$ cat src/rtl/fix_query_arbiter_pkg.sv
// Shared types for the query arbiter: FSM state encoding and statistics counter width.
package fix_qarb_pkg;

  typedef enum logic [1:0] {IDLE, ISSUE, WAIT, RESP} qarb_state_t;

  localparam int STAT_W = 16;

  function automatic logic [STAT_W-1:0] sat_inc(input logic [STAT_W-1:0] c);
    return (c == '1) ? c : c + 1'b1;
  endfunction

endpackage

$ cat src/rtl/fix_query_arbiter_if.sv
// Host query ports plus the parser lookup path, bundled for the arbiter.
interface fix_query_arbiter_if #(
  parameter int NUM_REQ = 4,
  parameter int MSG_W   = 10,
  parameter int TAG_W   = 32,
  parameter int VAL_W   = 256
);
  localparam int ID_W = $clog2(NUM_REQ);

  logic [NUM_REQ-1:0]       req_i;
  logic [NUM_REQ*TAG_W-1:0] req_tag_i;
  logic [NUM_REQ*MSG_W-1:0] req_msg_i;
  logic [NUM_REQ-1:0]       gnt_o;
  logic                     resp_valid_o;
  logic [ID_W-1:0]          resp_id_o;
  logic                     resp_hit_o;
  logic [VAL_W-1:0]         resp_value_o;
  logic                     read_message_o;
  logic [TAG_W-1:0]         find_tag_o;
  logic [MSG_W-1:0]         message_num_o;
  logic [VAL_W-1:0]         value_i;
  logic                     value_valid_i;
  logic                     busy_o;

  modport slave (
    input  req_i, req_tag_i, req_msg_i, value_i, value_valid_i,
    output gnt_o, resp_valid_o, resp_id_o, resp_hit_o, resp_value_o,
           read_message_o, find_tag_o, message_num_o, busy_o
  );

  modport master (
    output req_i, req_tag_i, req_msg_i, value_i, value_valid_i,
    input  gnt_o, resp_valid_o, resp_id_o, resp_hit_o, resp_value_o,
           read_message_o, find_tag_o, message_num_o, busy_o
  );

endinterface

$ cat src/rtl/fix_query_arbiter_rr.sv
// Combinational round-robin pick: first set request at or above ptr, wrapping.
module fix_rr_arbiter #(
  parameter  int NUM_REQ = 4,
  localparam int ID_W    = $clog2(NUM_REQ)
) (
  input  logic [NUM_REQ-1:0] req_i,
  input  logic [ID_W-1:0]    ptr_i,
  output logic [NUM_REQ-1:0] gnt_o,
  output logic [ID_W-1:0]    id_o,
  output logic               any_o
);

  logic [ID_W-1:0] idx;

  always_comb begin
    gnt_o = '0;
    id_o  = '0;
    any_o = 1'b0;
    idx   = '0;
    for (int i = 0; i < NUM_REQ; i++) begin
      idx = ID_W'((int'(ptr_i) + i) % NUM_REQ);
      if (!any_o && req_i[idx]) begin
        gnt_o[idx] = 1'b1;
        id_o       = idx;
        any_o      = 1'b1;
      end
    end
  end

endmodule

$ cat src/rtl/fix_query_arbiter.sv
// Round-robin sharing of the parser's single lookup path between NUM_REQ host requesters.
// Optional FIX_QARB_STATS_EN adds saturating grant/miss/spurious-valid counters.
module fix_query_arbiter
  import fix_qarb_pkg::*;
#(
  parameter int NUM_REQ = 4,
  parameter int MSG_W   = 10,
  parameter int TAG_W   = 32,
  parameter int VAL_W   = 256,
  parameter int TIMEOUT = 16
) (
  input  logic clk,
  input  logic rst,
  fix_query_arbiter_if.slave bus
`ifdef FIX_QARB_STATS_EN
  ,
  output logic [NUM_REQ*STAT_W-1:0] grant_cnt_o,
  output logic [STAT_W-1:0]         miss_cnt_o,
  output logic [STAT_W-1:0]         spur_cnt_o
`endif
);

  localparam int ID_W  = $clog2(NUM_REQ);
  localparam int CNT_W = $clog2(TIMEOUT + 1);

  qarb_state_t        state_q, state_d;
  logic [ID_W-1:0]    ptr_q, ptr_d;
  logic [ID_W-1:0]    id_q, id_d;
  logic [NUM_REQ-1:0] oh_q, oh_d;
  logic [TAG_W-1:0]   tag_q, tag_d;
  logic [MSG_W-1:0]   msg_q, msg_d;
  logic [CNT_W-1:0]   cnt_q, cnt_d;
  logic [VAL_W-1:0]   val_q, val_d;
  logic               hit_q, hit_d;

  logic [NUM_REQ-1:0] pick_oh;
  logic [ID_W-1:0]    pick_id;
  logic               pick_any;

  fix_rr_arbiter #(.NUM_REQ(NUM_REQ)) u_rr (
    .req_i (bus.req_i),
    .ptr_i (ptr_q),
    .gnt_o (pick_oh),
    .id_o  (pick_id),
    .any_o (pick_any)
  );

  always_ff @(posedge clk) begin
    if (rst) begin
      state_q <= IDLE;
      ptr_q   <= '0;
      id_q    <= '0;
      oh_q    <= '0;
      tag_q   <= '0;
      msg_q   <= '0;
      cnt_q   <= '0;
      val_q   <= '0;
      hit_q   <= 1'b0;
    end else begin
      state_q <= state_d;
      ptr_q   <= ptr_d;
      id_q    <= id_d;
      oh_q    <= oh_d;
      tag_q   <= tag_d;
      msg_q   <= msg_d;
      cnt_q   <= cnt_d;
      val_q   <= val_d;
      hit_q   <= hit_d;
    end
  end

  always_comb begin
    state_d = state_q;
    ptr_d   = ptr_q;
    id_d    = id_q;
    oh_d    = oh_q;
    tag_d   = tag_q;
    msg_d   = msg_q;
    cnt_d   = cnt_q;
    val_d   = val_q;
    hit_d   = hit_q;
    case (state_q)
      IDLE: begin
        // Requests are only sampled here, so a requester that drops early simply is not picked.
        if (pick_any) begin
          id_d    = pick_id;
          oh_d    = pick_oh;
          tag_d   = bus.req_tag_i[pick_id*TAG_W +: TAG_W];
          msg_d   = bus.req_msg_i[pick_id*MSG_W +: MSG_W];
          state_d = ISSUE;
        end
      end
      ISSUE: begin
        cnt_d   = '0;
        ptr_d   = (id_q == ID_W'(NUM_REQ - 1)) ? '0 : id_q + 1'b1;
        state_d = WAIT;
      end
      WAIT: begin
        cnt_d = cnt_q + 1'b1;
        if (bus.value_valid_i) begin
          val_d   = bus.value_i;
          hit_d   = 1'b1;
          state_d = RESP;
        end else if (cnt_q == CNT_W'(TIMEOUT - 1)) begin
          val_d   = '0;
          hit_d   = 1'b0;
          state_d = RESP;
        end
      end
      RESP:    state_d = IDLE;
      default: state_d = IDLE;
    endcase
  end

  assign bus.gnt_o          = (state_q == ISSUE) ? oh_q : '0;
  assign bus.read_message_o = (state_q == ISSUE);
  assign bus.resp_valid_o   = (state_q == RESP);
  assign bus.resp_id_o      = id_q;
  assign bus.resp_hit_o     = hit_q;
  assign bus.resp_value_o   = val_q;
  assign bus.find_tag_o     = tag_q;
  assign bus.message_num_o  = msg_q;
  assign bus.busy_o         = (state_q != IDLE);

`ifdef FIX_QARB_STATS_EN
  logic [NUM_REQ-1:0][STAT_W-1:0] gcnt_q;
  logic [STAT_W-1:0]              miss_q, spur_q;

  for (genvar r = 0; r < NUM_REQ; r++) begin : g_gcnt
    always_ff @(posedge clk) begin
      if (rst)                                            gcnt_q[r] <= '0;
      else if (state_q == ISSUE && id_q == ID_W'(r))      gcnt_q[r] <= sat_inc(gcnt_q[r]);
    end
  end

  always_ff @(posedge clk) begin
    if (rst) begin
      miss_q <= '0;
      spur_q <= '0;
    end else begin
      if (state_q == RESP && !hit_q)             miss_q <= sat_inc(miss_q);
      if (bus.value_valid_i && state_q != WAIT)  spur_q <= sat_inc(spur_q);
    end
  end

  assign grant_cnt_o = gcnt_q;
  assign miss_cnt_o  = miss_q;
  assign spur_cnt_o  = spur_q;
`endif

endmodule

$ cat src/flat_wrapper.sv
// flat-port wrapper written by rule: the top's interface ports become plain ports
module fix_query_arbiter_flat import fix_qarb_pkg::*;
#(
  parameter int NUM_REQ = 4,
  parameter int MSG_W   = 10,
  parameter int TAG_W   = 32,
  parameter int VAL_W   = 256,
  parameter int TIMEOUT = 16
)
  (clk, rst, bus_req_i, bus_req_tag_i, bus_req_msg_i, bus_value_i, bus_value_valid_i, bus_gnt_o, bus_resp_valid_o, bus_resp_id_o, bus_resp_hit_o, bus_resp_value_o, bus_read_message_o, bus_find_tag_o, bus_message_num_o, bus_busy_o);
  fix_query_arbiter_if #(.NUM_REQ(NUM_REQ), .MSG_W(MSG_W), .TAG_W(TAG_W), .VAL_W(VAL_W)) bus_i ();
  input  logic clk;
  input  logic rst;
  input wire logic [$bits(bus_i.req_i)-1:0] bus_req_i;
  input wire logic [$bits(bus_i.req_tag_i)-1:0] bus_req_tag_i;
  input wire logic [$bits(bus_i.req_msg_i)-1:0] bus_req_msg_i;
  input wire logic [$bits(bus_i.value_i)-1:0] bus_value_i;
  input wire logic [$bits(bus_i.value_valid_i)-1:0] bus_value_valid_i;
  output wire logic [$bits(bus_i.gnt_o)-1:0] bus_gnt_o;
  output wire logic [$bits(bus_i.resp_valid_o)-1:0] bus_resp_valid_o;
  output wire logic [$bits(bus_i.resp_id_o)-1:0] bus_resp_id_o;
  output wire logic [$bits(bus_i.resp_hit_o)-1:0] bus_resp_hit_o;
  output wire logic [$bits(bus_i.resp_value_o)-1:0] bus_resp_value_o;
  output wire logic [$bits(bus_i.read_message_o)-1:0] bus_read_message_o;
  output wire logic [$bits(bus_i.find_tag_o)-1:0] bus_find_tag_o;
  output wire logic [$bits(bus_i.message_num_o)-1:0] bus_message_num_o;
  output wire logic [$bits(bus_i.busy_o)-1:0] bus_busy_o;
  assign bus_i.req_i = bus_req_i;
  assign bus_i.req_tag_i = bus_req_tag_i;
  assign bus_i.req_msg_i = bus_req_msg_i;
  assign bus_i.value_i = bus_value_i;
  assign bus_i.value_valid_i = bus_value_valid_i;
  assign bus_gnt_o = bus_i.gnt_o;
  assign bus_resp_valid_o = bus_i.resp_valid_o;
  assign bus_resp_id_o = bus_i.resp_id_o;
  assign bus_resp_hit_o = bus_i.resp_hit_o;
  assign bus_resp_value_o = bus_i.resp_value_o;
  assign bus_read_message_o = bus_i.read_message_o;
  assign bus_find_tag_o = bus_i.find_tag_o;
  assign bus_message_num_o = bus_i.message_num_o;
  assign bus_busy_o = bus_i.busy_o;
  fix_query_arbiter #(.NUM_REQ(NUM_REQ), .MSG_W(MSG_W), .TAG_W(TAG_W), .VAL_W(VAL_W), .TIMEOUT(TIMEOUT)) u_core (.clk(clk), .rst(rst), .bus(bus_i));
endmodule
$ cat config.mk
export PLATFORM = asap7
export DESIGN_NAME = fix_query_arbiter_flat
export DESIGN_NICKNAME = d
export VERILOG_FILES = /design/src/rtl/fix_query_arbiter_pkg.sv /design/src/rtl/fix_query_arbiter_if.sv /design/src/rtl/fix_query_arbiter_rr.sv /design/src/rtl/fix_query_arbiter.sv /design/src/flat_wrapper.sv
export SDC_FILE = /design/constraint.sdc
export NUM_CORES = 1
export LEC_CHECK = 0
export BUFFER_PORTS_ARGS = -buffer_cell BUFx2_ASAP7_75t_R
export CAP_MARGIN = 20
export CELL_PAD_IN_SITES_DETAIL_PLACEMENT = 1
export CELL_PAD_IN_SITES_GLOBAL_PLACEMENT = 1
export CORE_ASPECT_RATIO = 0.7
export CORE_UTILIZATION = 25
export CORNER = TC
export DETAILED_ROUTE_END_ITERATION = 16
export GPL_TIMING_DRIVEN = 0
export PLACE_DENSITY_LB_ADDON = 0.3
export REMOVE_ABC_BUFFERS = 1
export SLEW_MARGIN = 10
export SYNTH_ARGS = -nofsm -noshare
export SYNTH_HDL_FRONTEND = slang
export SYNTH_SLANG_ARGS = --single-unit
$ cat constraint.sdc
# times in ps, capacitances in fF
create_clock -name clk -period 405 [get_ports clk]
set_input_delay 40.5 -clock clk [delete_from_list [all_inputs] [get_ports clk]]
set_output_delay 40.5 -clock clk [all_outputs]
set_load 0.5 [all_outputs]
# After elaboration in Yosys (flattened, before gate mapping)
# Cells that the tools add are included.
[word_totals]
regBits = 314
out_inout_bits = 308
[op_classes]
reduce_logical = 17
add_sub_neg = 5
n_mux = 39
bitwise = 3
order_cmp = 8
multipliers = 1
n_shift = 2
eq_ne = 7
[op_table]
columns = ["operator", "n"]
rows = [
  ["256-bit 2-to-1 mux", 2],
  ["128-bit by 8-bit indexed part select with 32-bit output", 1],
  ["40-bit by 7-bit indexed part select with 10-bit output", 1],
  ["4-bit 2-to-1 mux", 5],
  ["2-bit 2-to-1 mux", 8],
  ["1-bit 2-to-1 mux", 14],
  ["2-bit by 3-bit < comparator with 1-bit output (second input constant)", 4],
  ["4-bit bitwise OR", 3],
  ["5-bit case mux with 2 select lines", 1],
  ["1-bit binary-select mux with 2-bit select", 4],
  ["1-bit demux with 2-bit select", 4],
  ["2-bit by 1-bit >= comparator with 1-bit output (second input constant)", 4],
  ["2-bit case mux with 4 select lines", 1],
  ["1-bit logical AND", 7],
  ["2-bit equality test (second input constant)", 3],
  ["2-bit AND reduction", 3],
  ["2-bit nonzero test", 3],
  ["5-bit by 1-bit adder with 5-bit output (second input constant)", 1],
  ["5-bit by 4-bit equality test with 1-bit output (second input constant)", 1],
  ["2-bit by 3-bit multiplier with 5-bit output (second input constant)", 1],
  ["2-bit by 1-bit adder with 2-bit output (second input constant)", 2],
  ["2-bit adder (second input constant)", 2],
  ["1-bit logical NOT", 3],
  ["3-bit by 2-bit != test with 1-bit output (second input constant)", 1],
  ["other kinds (3)", 3],
]

# Longest topological paths before layout
# Gate-level depths: netlist of run 1.
[logic_depth]
depth_word = 14
depth_mapped = 9
depth_no_buf = 5

# Modules after synthesis
# Synthesis of run 1 repeated with hierarchy kept, for this count alone.
[unflattened]
cells_unflattened = 1981
hier_area_um2 = 231.020
[modules_own_cells]
columns = ["module", "area_per_inst_um2", "instances", "seq_area_each_um2", "cells_each"]
rows = [
  ["fix_query_arbiter", 227.317, 1, 91.562, 1948],
  ["fix_rr_arbiter", 3.703, 1, 0.000, 33],
]

# Worst setup path after synthesis of run 1
# No wires, ideal clock.
[synth_path]
kind = "flip-flop to flip-flop"
start = "register u_core.ptr_q[1]"
end = "register u_core.tag_q[10] (netlist: u_core.bus.find_tag_o[10])"
n_path_buf = 2
arrival_ps = 274.5
path_stages_with_launch = 8
required_time_ps = 384.8
path_slack_ps = 110.4
setup_time_ps = 20.2
cell_sequence = "DFFHQNx1 > BUFx3 > AO21x1 > AO211x2 > AND2x2 > BUFx6f > AND3x1 > AO222x2"
[synth_via]
elab_chain_cells = 13
elab_cells_between_ends = 27
classes_between = "add/sub: 3; shift: 1; mux: 16; reduce/logical: 7"
[synth_lines]
columns = ["item", "line_no", "source"]
rows = [
  ["start: declaration", "fix_query_arbiter.sv:27", "logic [ID_W-1:0] ptr_q, ptr_d;"],
  ["start signal: assignment", "fix_query_arbiter.sv:61", "ptr_q <= ptr_d;"],
  ["parallel branches: the longest is 13 deep, another holds 2-bit by 1-bit adder with 2-bit output", "n/a", ""],
  ["end signal: assignment", "fix_query_arbiter.sv:64", "tag_q <= tag_d;"],
  ["end: declaration", "fix_query_arbiter.sv:30", "logic [TAG_W-1:0] tag_q, tag_d;"],
]
# Parallel ways; which one is timed is not known. The select of a mux whose other input is x is not followed.
# A chain may end at the register's enable or synchronous reset.

# Worst setup path in the final report of run 1
[layout_path]
start = "register u_core.ptr_q[0]"
end = "register u_core.tag_q[20] (netlist: u_core.bus.find_tag_o[20])"
# Same word-level chain as after synthesis.

==> flow_summary.yaml, run 1 <==
outcome:
  run_status: "completed"
logic_synthesis:
  ys_types: 34
  synthDominantAreaCellType: "DFFHQNx1"
  yosys_warnings: 1
  synth.area.top_cells: "DFFHQNx1, OA21x2, NOR2x1"
  synth.top_cells.by_count: "INVx1, OA21x2, DFFHQNx1"
  synthArstFlopShare: 0
  mappedNetlistArea_um2: 241
  synth.ff_latch_count: 314
  synth_most_common_cell: "INVx1"
  syn-mean-instance-area_um2: 0.119
  synth.top_cell.area_share: 0.379
  syn-instance-count: 2023
  dominantRegCellSynth: "DFFHQNx1"
  synth_sequential_area_ratio: 0.379
timing:
  post-route-worst-setup-slack_ps: 4.71
  maxSlewHeadroom: 0.383
  min_period_over_period: 0.988
  worst-slew-pin-transition_ps: 198
  final_hold_viol_count: 0
  setup_total_negative_slack_ps: 0
  maxSlewViolCount: 0
  finalCriticalPeriod_ps: 400
  max_freq_ghz: 2.50
  final.hold.worst_slack_ps: 5.06
  setup-violations-final: 0
  setup_repair_after_global_routing_missed_its_margin: "no"
  skew_ps: 9.83
routing:
  vias: 23300
  pre_antenna_drt_iters: 4
  m3RoutedLength_um: 4200
  drtAntennaViolNets: 0
  route.layer.m2.wl_um: 3420
  wire_per_inst_um: 2.53
  detail_route.vias_per_cell: 6.41
  remaining_drc_errors: 0
  count_of_routing_violations_after_the_opening_detailed_route_iteration: 301
  m4_length_um: 1100
  totalWireLength_um: 9200
critical_path:
  critPathSlowestCell: "OA211x2"
  worst-r2r-setup-slack_ps: 5
  reg2reg_depth: 7
  delay_of_the_slowest_critical_path_stage_ps: 89
  critPathTopFamily: "compound AO/OA/AOI/OAI gates"
  critical_path_peak_fanout: 19
  end_kind: "register"
  timing.setup.critical_path_class: "register to register"
  worstPathRequired_ps: 489
  critical_path.startpoint_type: "register"
  crit_path_arrival_time_ps: 484
  path_buf_inv: 2
  worst_reg2reg_path_endpoint: "u_core.bus.find_tag_o[20]"
  launch_point_of_the_worst_reg_to_reg_path: "u_core.ptr_q[0]"
  crit_chain: "AO21x1 -> NAND2x1 -> OA211x2 -> OA21x2 -> BUFx2 -> OA21x2 -> BUFx2"
hold_path:
  min_delay_worst_endpoint: "u_core.bus.resp_value_o[168]"
  min_path_cells: 5
  hold_path.class: "primary input to register"
  worst_hold_startpoint: "bus_value_i[168]"
floorplanning:
  initial_core_util: 0.254
  row_count: 95
  die_w_um: 39.1
  floorplan.io_pins: 739
  area_of_the_core_region_um2: 952
  floorplan.die.height_um: 28.0
  die_area_mm2: 0.00110
global_route:
  overflow: 0
  grt_max_degree: 68
  track_usage: 0.0949
  global_route_wire_length_before_repair_um: 13200
  grt_pass1_vias: 22800
clocking:
  cts_buffer_count: 20
  cts.clk_slew.worst_paths_ps: 19
  ctsRootBufferMaster: "BUFx8"
  clock_sinks: 314
  cts.htree.levels: 1
  clk-insertion-delay-late_ps: 95
  cts_tree: "done"
  cts-root-to-sink-buffers: 3
place:
  finalWeightedCongestion: 0.560
  io_buffers: 738
  detailedPlacementHpwl_um: 6560
  dpl_worst_slack_ps: -139
power_and_ir_drop:
  static-leakage-power_nw: 364
  finalPower_w: 0.00260
  cellPowerDensity_mw_per_mm2: 7190
  peakVddDrop_mv: 2.89
layout:
  finish.net_count: 3819
  fin_util: 0.380
  syn_to_final_growth_pct: 49.9
  antennaDiodeCount: 0
  final_layout_size_suffix_gt1_frac: 0.584
flow_run:
  drv_cap: 0
## stage by stage
| step | instances | area (µm²) |
|---|---|---|
| floorplan | 1861 | 229 |
| global placement | 2837 | 289 |
| detailed placement | 2910 | 302 |
| CTS | 3544 | 354 |
| global route | 3640 | 362 |
| finish | 3640 | 362 |
## power by group
group,internal (W),leakage [nW],switching [W],total (W)
logic,0.000414,282,0.000367,0.000781
clock network,0.000415,12.9,0.000358,0.000774
registers,0.00101,69.6,0.0000360,0.00105
total,0.00184,364,0.000761,0.00260
## tightest hold or removal path: cells and delay by family
family / cells / cell delay, ps
buffers and inverters: 2 / 34
and+or+nand+nor: 2 / 19
AOI/OAI and AO/OA: 1 / 18
## timing repair
item | CTS | global route
endpoints found under the setup margin | 215 | 57
hold buffers | 591 | 89
hold endpoints to repair | 296 | 51
gates cloned | 1 | 0
setup buffers | 7 | 9
pin swaps | 1 | 1
gates resized for setup | 15 | 3
## kinds of logic (layout without fill, tap and decap cells)
logic type | count (synthesis) | after routing | share of synthesized area
compound gates | 563 | 564 | 0.273
xor+xnor | 2 | 2 | 0.00133
buf+inv | 511 | 1889 | 0.116
flops | 314 | 314 | 0.379
simple gates | 633 | 633 | 0.230
## sequential cells by signal, summed over array words and instances, names as in the netlist
register / flops
u_core.bus.resp_value_o: 256
u_core.bus.message_num_o: 10
u_core.ptr_q: 2
u_core.bus.resp_hit_o: 1
u_core.bus.find_tag_o: 32
u_core.oh_q: 4
u_core.bus.resp_id_o: 2
u_core.cnt_q: 5
u_core.state_q: 2
## routing by layer
layer / up-vias / track usage / share of wire
M1: 9155 / - / -
M2: 12200 / 0.204 / 0.37
M3: 1468 / 0.188 / 0.46
M4: 438 / 0.0454 / 0.12
M5: 10 / 0.0258 / 0.051
M6: 2 / 0 / 0.00011
M7: - / 0.000758 / 0.00087
## worst max path at each step
stage | startpoint | end | slack, ps | depth (start not counted)
6_report | u_core.ptr_q[0] | u_core.bus.find_tag_o[20] | 5 | 7
5_1_grt | u_core.ptr_q[0] | u_core.bus.find_tag_o[20] | 1 | 7
4_1_cts | u_core.ptr_q[1] | u_core.bus.find_tag_o[5] | 4 | 10
3_5_place_dp | u_core.state_q[1] | u_core.bus.resp_value_o[235] | -139 | 14
3_3_place_gp | u_core.state_q[1] | u_core.bus.resp_value_o[207] | -1346 | 5
2_1_floorplan | u_core.state_q[1] | u_core.bus.resp_hit_o | -988 | 3
## final cells by class
cell class	count	area, µm²
well taps	238	6.94
multi-input cells	1199	122
repair buffers	1504	117
clock inverters	4	0.671
clock buffers	32	7.96
fillers	6222	590
flip-flops and latches	314	91.6
inverters	349	15.3
## layout by cell type, fill, tap and decap left out, drive strengths merged, types with 2 or more instances in the layout
cell type  instances
BUF             1536
INV              352
OA21             334
DFFHQN           314
NOR2             278
NAND2            264
OA211             58
AO21              46
AND3              44
OR3               35
AOI221            33
AOI21             21
OAI21             17
AO31              16
AOI22             15
AO222              9
AND2               7
AOI211             5
AO221              4
AO211              2
OA31               2
OR4                2
Power figures use the tool's default switching activity.
==> inputs of run 2 (changes only) <==
--- a/config.mk
+++ b/config.mk
@@ -19,4 +19,6 @@
 export SLEW_MARGIN = 10
 export SYNTH_ARGS = -nofsm -noshare
 export SYNTH_HDL_FRONTEND = slang
+export SYNTH_HIERARCHICAL = 1
+export SYNTH_MINIMUM_KEEP_SIZE = 0
 export SYNTH_SLANG_ARGS = --single-unit
==> flow_summary.yaml, run 2 <==
floorplanning:
  die_w_um: 38.3
  die_area_mm2: 0.00105
  floorplan.die.height_um: 27.4
  floorplan.io_pins: 739
  initial_core_util: 0.254
  area_of_the_core_region_um2: 911
  row_count: 93
timing:
  maxSlewViolCount: 0
  finalCriticalPeriod_ps: 403
  min_period_over_period: 0.996
  setup_total_negative_slack_ps: 0
  final.hold.worst_slack_ps: 5.24
  maxSlewHeadroom: 0.417
  final_hold_viol_count: 0
  setup-violations-final: 0
  max_freq_ghz: 2.48
  skew_ps: 8.35
  worst-slew-pin-transition_ps: 187
clocking:
  cts_buffer_count: 19
  cts-root-to-sink-buffers: 3
  ctsRootBufferMaster: "BUFx8"
  clk-insertion-delay-late_ps: 92
  cts.htree.levels: 1
  clock_sinks: 314
  cts_tree: "done"
  cts.clk_slew.worst_paths_ps: 20
routing:
  m4_length_um: 917
  totalWireLength_um: 8250
  pre_antenna_drt_iters: 4
  wire_per_inst_um: 2.34
  count_of_routing_violations_after_the_opening_detailed_route_iteration: 365
  vias: 22100
  route.layer.m2.wl_um: 3050
  drtAntennaViolNets: 0
  detail_route.vias_per_cell: 6.26
  m3RoutedLength_um: 3820
  remaining_drc_errors: 0
critical_path:
  setup.worst_path.start: "u_core/state_q[1]"
  worstPathRequired_ps: 476
  end_kind: "register"
  critical_path.startpoint_type: "register"
  critical_path_peak_fanout: 67
  launch_point_of_the_worst_reg_to_reg_path: "u_core/state_q[1]"
  crit_path_arrival_time_ps: 474
  timing.setup.critical_path_class: "register to register"
logic_synthesis:
  synth_compound_gate_area_share: 0.206
  synth.area.top_cells: "DFFHQNx1, AOI21x1, NAND2x1"
  synth.top_cell.area_share: 0.396
  synth_sequential_area_ratio: 0.396
  synth.ff_latch_count: 314
  synthArstFlopShare: 0
  mappedNetlistArea_um2: 231
  synth_most_common_cell: "INVx1"
  ys_types: 34
  synthDominantAreaCellType: "DFFHQNx1"
  syn-instance-count: 1981
  syn-mean-instance-area_um2: 0.117
  yosys.area_share.adder: 0
  yosys.area_share.xor_xnor: 0.00139
  dominantRegCellSynth: "DFFHQNx1"
  synth_comb_area_leader: "simple AND/OR/NAND/NOR gates"
  synthSimpleGateAreaFrac: 0.261
  yosys_warnings: 34
  synth.top_cells.by_count: "INVx1, DFFHQNx1, NAND2x1"
layout:
  syn_to_final_growth_pct: 50.6
  most-common-layout-cells: "BUFx2, INVx1, DFFHQNx1"
  antennaDiodeCount: 0
  layoutNonFillerInstCount: 3524
  finish.net_count: 3711
  n_fill_cell: 5940
  final_common_cell: "BUFx2"
  largest_register_ffs: 256
  final_layout_size_suffix_gt1_frac: 0.498
power_and_ir_drop:
  cellPowerDensity_mw_per_mm2: 7060
  peakVddDrop_mv: 2.82
  static-leakage-power_nw: 353
global_route:
  global_route_wire_length_before_repair_um: 12100
  grt_max_degree: 87
  grt_pass1_vias: 22000
  overflow: 0
  track_usage: 0.0887
place:
  finalWeightedCongestion: 0.567
  io_buffers: 738
  dp_cells: 2838
  detailedPlacementHpwl_um: 5870
hold_path:
  hold_path.class: "primary input to register"
  worst_hold_startpoint: "bus_value_i[66]"
flow_run:
  drv_cap: 0
outcome:
  run_status: "completed"
[run 2: cell count changes after synthesis, sizes merged, moves of 33 or more]
cell | previous run | this run
NAND2 | 264 | 308
OR2 | 1 | 44
NOR2 | 278 | 11
INV | 349 | 403
AOI221 | 33 | 0
AO32 | 1 | 42
OR3 | 35 | 261
OA21 | 334 | 8
AND3 | 44 | 5
AOI21 | 21 | 258
AND2 | 7 | 49
[run 2: stage by stage]
step                      power, W  cell area, µm²  setup WS (ps)   util
final                      0.00245             348           1.63  0.382
after global routing       0.00253             348          -1.99  0.382
after CTS                  0.00245             341          -1.33  0.375
after detailed placement   0.00166             292           -137  0.321
after global placement     0.00176             278          -2074  0.305
after floorplan            0.00149             218          -1564      -
[run 2: area by class of cell]
cell class | count | area [µm²] | area share
Timing Repair Buffer | 1434 | 115 | 0.331
Inverter | 403 | 18.1 | 0.0521
Tap cell | 233 | 6.79 | 0.0195
Sequential cell | 314 | 91.6 | 0.263
Multi-Input combinational cell | 1108 | 109 | 0.312
Clock inverter | 7 | 0.671 | 0.00193
Clock buffer | 25 | 6.77 | 0.0195
[run 2: logic make-up after synthesis]
family          count (synthesis)
xor+xnor                        2
flops                         314
simple gates                  684
compound gates                420
buf+inv                       561
[run 2: power breakdown]
part	switching, W	total [W]	leakage (nW)	internal [W]
combinational	0.000314	0.000697	273	0.000382
clock	0.000348	0.000709	11.3	0.000361
sequential	0.0000283	0.00105	69.5	0.00102
[run 2: critical path: stages, from the launching register on]
cell	delay (ps)
DFFHQNx2	64
INVx4	9
AND3x4	31
BUFx16f	30
BUFx24	55
BUFx16f	45
BUFx16f	24
OR3x1	35
AOI21x1	14
[run 2: worst paths after layout]
| path | to | slack, ps | cells after the start |
|---|---|---|---|
| worst max-delay path | u_core/bus.resp_value_o[42] | 2 | 8 |
| worst min-delay path | u_core/bus.resp_value_o[66] | 5 | 5 |
| worst max register to register | u_core/bus.resp_value_o[42] | 2 | 8 |
| worst min register to register | u_core/bus.find_tag_o[7] | 63 | 2 |
[run 2: timing repair]
| action | 4_1_cts | 5_1_grt |
|---|---|---|
| hold endpoints to repair | 259 | 57 |
| resized for setup | 8 | 8 |
| setup endpoints to repair | 167 | 119 |
| hold buffers | 576 | 66 |
| gates cloned | 1 | 8 |
| pin swaps | 1 | 2 |
| setup buffers | 6 | 3 |
[run 2: routing by layer]
layer  global-route usage  vias up
M5                 0.0278        4
M7                      0        -
M4                 0.0468      440
M2                  0.183    11500
M6                      0        2
M1                      -     8837
M3                  0.176     1291
==> inputs of run 3 (changes only) <==
--- a/config.mk
+++ b/config.mk
@@ -5,6 +5,7 @@
 export SDC_FILE = /design/constraint.sdc
 export NUM_CORES = 1
 export LEC_CHECK = 0
+export ABC_AREA = 1
 export BUFFER_PORTS_ARGS = -buffer_cell BUFx2_ASAP7_75t_R
 export CAP_MARGIN = 20
 export CELL_PAD_IN_SITES_DETAIL_PLACEMENT = 1
==> flow_summary.yaml, run 3 <==
outcome:
  run_status: "completed"
routing:
  drtAntennaViolNets: 0
  m3RoutedLength_um: 4050
  remaining_drc_errors: 0
  vias: 23600
  route.layer.m2.wl_um: 3270
  wire_per_inst_um: 2.38
  totalWireLength_um: 8880
  count_of_routing_violations_after_the_opening_detailed_route_iteration: 318
  m4_length_um: 880
  detail_route.vias_per_cell: 6.32
  pre_antenna_drt_iters: 4
timing:
  worst-slew-pin-transition_ps: 261
  maxSlewHeadroom: 0.184
  setup-violations-final: 0
  max_freq_ghz: 2.50
  final_hold_viol_count: 0
  setup_total_negative_slack_ps: 0
  skew_ps: 7.59
  post-route-worst-setup-slack_ps: 5.10
  maxSlewViolCount: 0
  min_period_over_period: 0.987
  finalCriticalPeriod_ps: 400
  setup_repair_after_global_routing_missed_its_margin: "yes"
critical_path:
  launch_point_of_the_worst_reg_to_reg_path: "u_core/ptr_q[0]"
  worst-r2r-setup-slack_ps: 5
  end_kind: "register"
  crit_path_arrival_time_ps: 475
  worstPathRequired_ps: 480
  critical_path.startpoint_type: "register"
  reg2reg_depth: 15
  timing.setup.critical_path_class: "register to register"
  worst_reg2reg_path_endpoint: "u_core/bus.find_tag_o[14]"
  critical_path_peak_fanout: 10
hold_path:
  hold_path.class: "primary input to register"
  min_path_cells: 5
  worst_hold_startpoint: "bus_value_i[87]"
  min_delay_worst_endpoint: "u_core/bus.resp_value_o[87]"
logic_synthesis:
  synth.area.top_cells: "DFFHQNx1, AOI21x1, OAI21x1"
  synth.top_cell.area_share: 0.373
  mappedNetlistArea_um2: 246
  synthDominantAreaCellType: "DFFHQNx1"
  synth.top_cells.by_count: "INVx1, DFFHQNx1, AOI21x1"
  syn-mean-instance-area_um2: 0.124
  ys_types: 29
  yosys_warnings: 34
  synth_sequential_area_ratio: 0.373
  synth.ff_latch_count: 314
  dominantRegCellSynth: "DFFHQNx1"
  syn-instance-count: 1980
  synthArstFlopShare: 0
  synth_most_common_cell: "INVx1"
place:
  dpl_worst_slack_ps: -216
  dpl-instance-area_um2: 307
  finalWeightedCongestion: 0.570
  io_buffers: 738
  detailedPlacementHpwl_um: 6210
clocking:
  cts_tree: "done"
  cts-root-to-sink-buffers: 3
  cts.clk_slew.worst_paths_ps: 18
  cts.htree.levels: 1
  cts_buffer_count: 19
  clk-insertion-delay-late_ps: 91
  ctsRootBufferMaster: "BUFx8"
  clock_sinks: 314
flow_run:
  drv_cap: 0
power_and_ir_drop:
  peakVddDrop_mv: 4.58
  power.share.sequential: 0.316
  cellPowerDensity_mw_per_mm2: 9170
  cellInternalPower_w: 0.00233
  combinationalPowerShare: 0.469
  clockPowerShare: 0.215
  p_sw_frac: 0.334
  static-leakage-power_nw: 378
  switchingPower_w: 0.00117
  finalPower_w: 0.00349
layout:
  antennaDiodeCount: 0
  syn_to_final_growth_pct: 55.1
  finish.instance_area_um2: 381
  finish.net_count: 3903
  final_common_cell: "BUFx2"
  final_layout_size_suffix_gt1_frac: 0.540
  largest_register_ffs: 256
  most-common-layout-cells: "BUFx2, INVx1, DFFHQNx1"
floorplanning:
  row_count: 96
  die_area_mm2: 0.00111
  initial_core_util: 0.253
  area_of_the_core_region_um2: 970
  floorplan.die.height_um: 28.2
  die_w_um: 39.5
  floorplan.io_pins: 739
global_route:
  grt_pass1_vias: 23100
  overflow: 0
  track_usage: 0.0895
  grt_max_degree: 71
  global_route_wire_length_before_repair_um: 12800
[run 3: cell types whose count changed after synthesis, sizes merged, moves of 53 or more]
cell | before | now
OAI21 | 1 | 268
INV | 403 | 325
NOR2 | 11 | 68
OA21 | 8 | 181
OR3 | 261 | 0
OA211 | 55 | 2
[run 3: area by class of cell]
cell class / instances / area, µm²
flip-flops and latches: 314 / 91.6
fillers: 6203 / 589
multi-input cells: 1186 / 126
clock buffers: 29 / 7.64
repair inverters: 3 / 0.321
clock inverters: 4 / 0.335
inverters: 325 / 14.9
well taps: 241 / 7.03
repair buffers: 1623 / 133
[run 3: how the worst max path moves through the flow]
stage	startpoint	endpoint	slack, ps
global placement	u_core/state_q[1]	u_core/bus.resp_hit_o	-1267
floorplan	u_core/state_q[1]	u_core/bus.resp_hit_o	-908
CTS	u_core/ptr_q[0]	u_core/bus.message_num_o[2]	0.1
global route	u_core/ptr_q[0]	u_core/bus.find_tag_o[0]	-9
detailed placement	u_core/ptr_q[0]	u_core/bus.find_tag_o[10]	-216
finish	u_core/ptr_q[0]	u_core/bus.find_tag_o[14]	5
[run 3: power groups by stage]
stage / Sequential [W] / Combinational [W] / Clock (W)
floorplan: 0.00113 / 0.000906 / 0
global placement: 0.00114 / 0.00126 / 0
detailed placement: 0.00114 / 0.00126 / 0
CTS: 0.00111 / 0.00145 / 0.000763
global route: 0.00111 / 0.00171 / 0.000791
finish: 0.00110 / 0.00164 / 0.000750
[run 3: repair_timing]
action,in CTS,in global routing
endpoints found under the setup margin,156,134
resized for setup,47,58
pin swaps,9,33
endpoints found under the hold margin,298,89
hold buffers,592,142
cloned,9,15
setup buffers,34,30
[run 3: worst max-delay path, cell delays in order (launching register included)]
cell,delay (ps)
DFFHQNx1,60
INVx4,20
BUFx6f,22
XNOR2x1,26
OAI21x1,22
BUFx3,27
AOI21x1,23
NOR3x1,25
NOR2x2,20
BUFx6f,22
BUFx12f,19
BUFx6f,21
OA21x2,23
OA21x2,22
NOR2x1,13
AOI21x1,13
[run 3: per-stage QoR]
stage / std cells / hold slack, ps / utilization
after global placement: 2798 / 62.5 / 0.300
final: 3725 / 5.64 / 0.393
after detailed placement: 2876 / 63.2 / 0.316
after global routing: 3725 / -0.906 / 0.393
after floorplan: 1819 / 35.2 / -
after CTS: 3541 / -29.8 / 0.375
[run 3: cells by family after synthesis]
group                     Yosys count  share of synthesized area
xor gates and xnor gates            3                    0.00208
buffers and inverters             486                      0.120
DFF                               314                      0.373
AOI/OAI and AO/OA                 807                      0.368
and+or+nand+nor                   370                      0.137
[run 3: per-layer routing]
| layer | up-vias | track usage |
|---|---|---|
| M3 | 1286 | 0.174 |
| M4 | 537 | 0.0425 |
| M1 | 9285 | - |
| M5 | 6 | 0.0367 |
| M6 | 0 | 0 |
| M7 | - | 0 |
| M2 | 12400 | 0.187 |
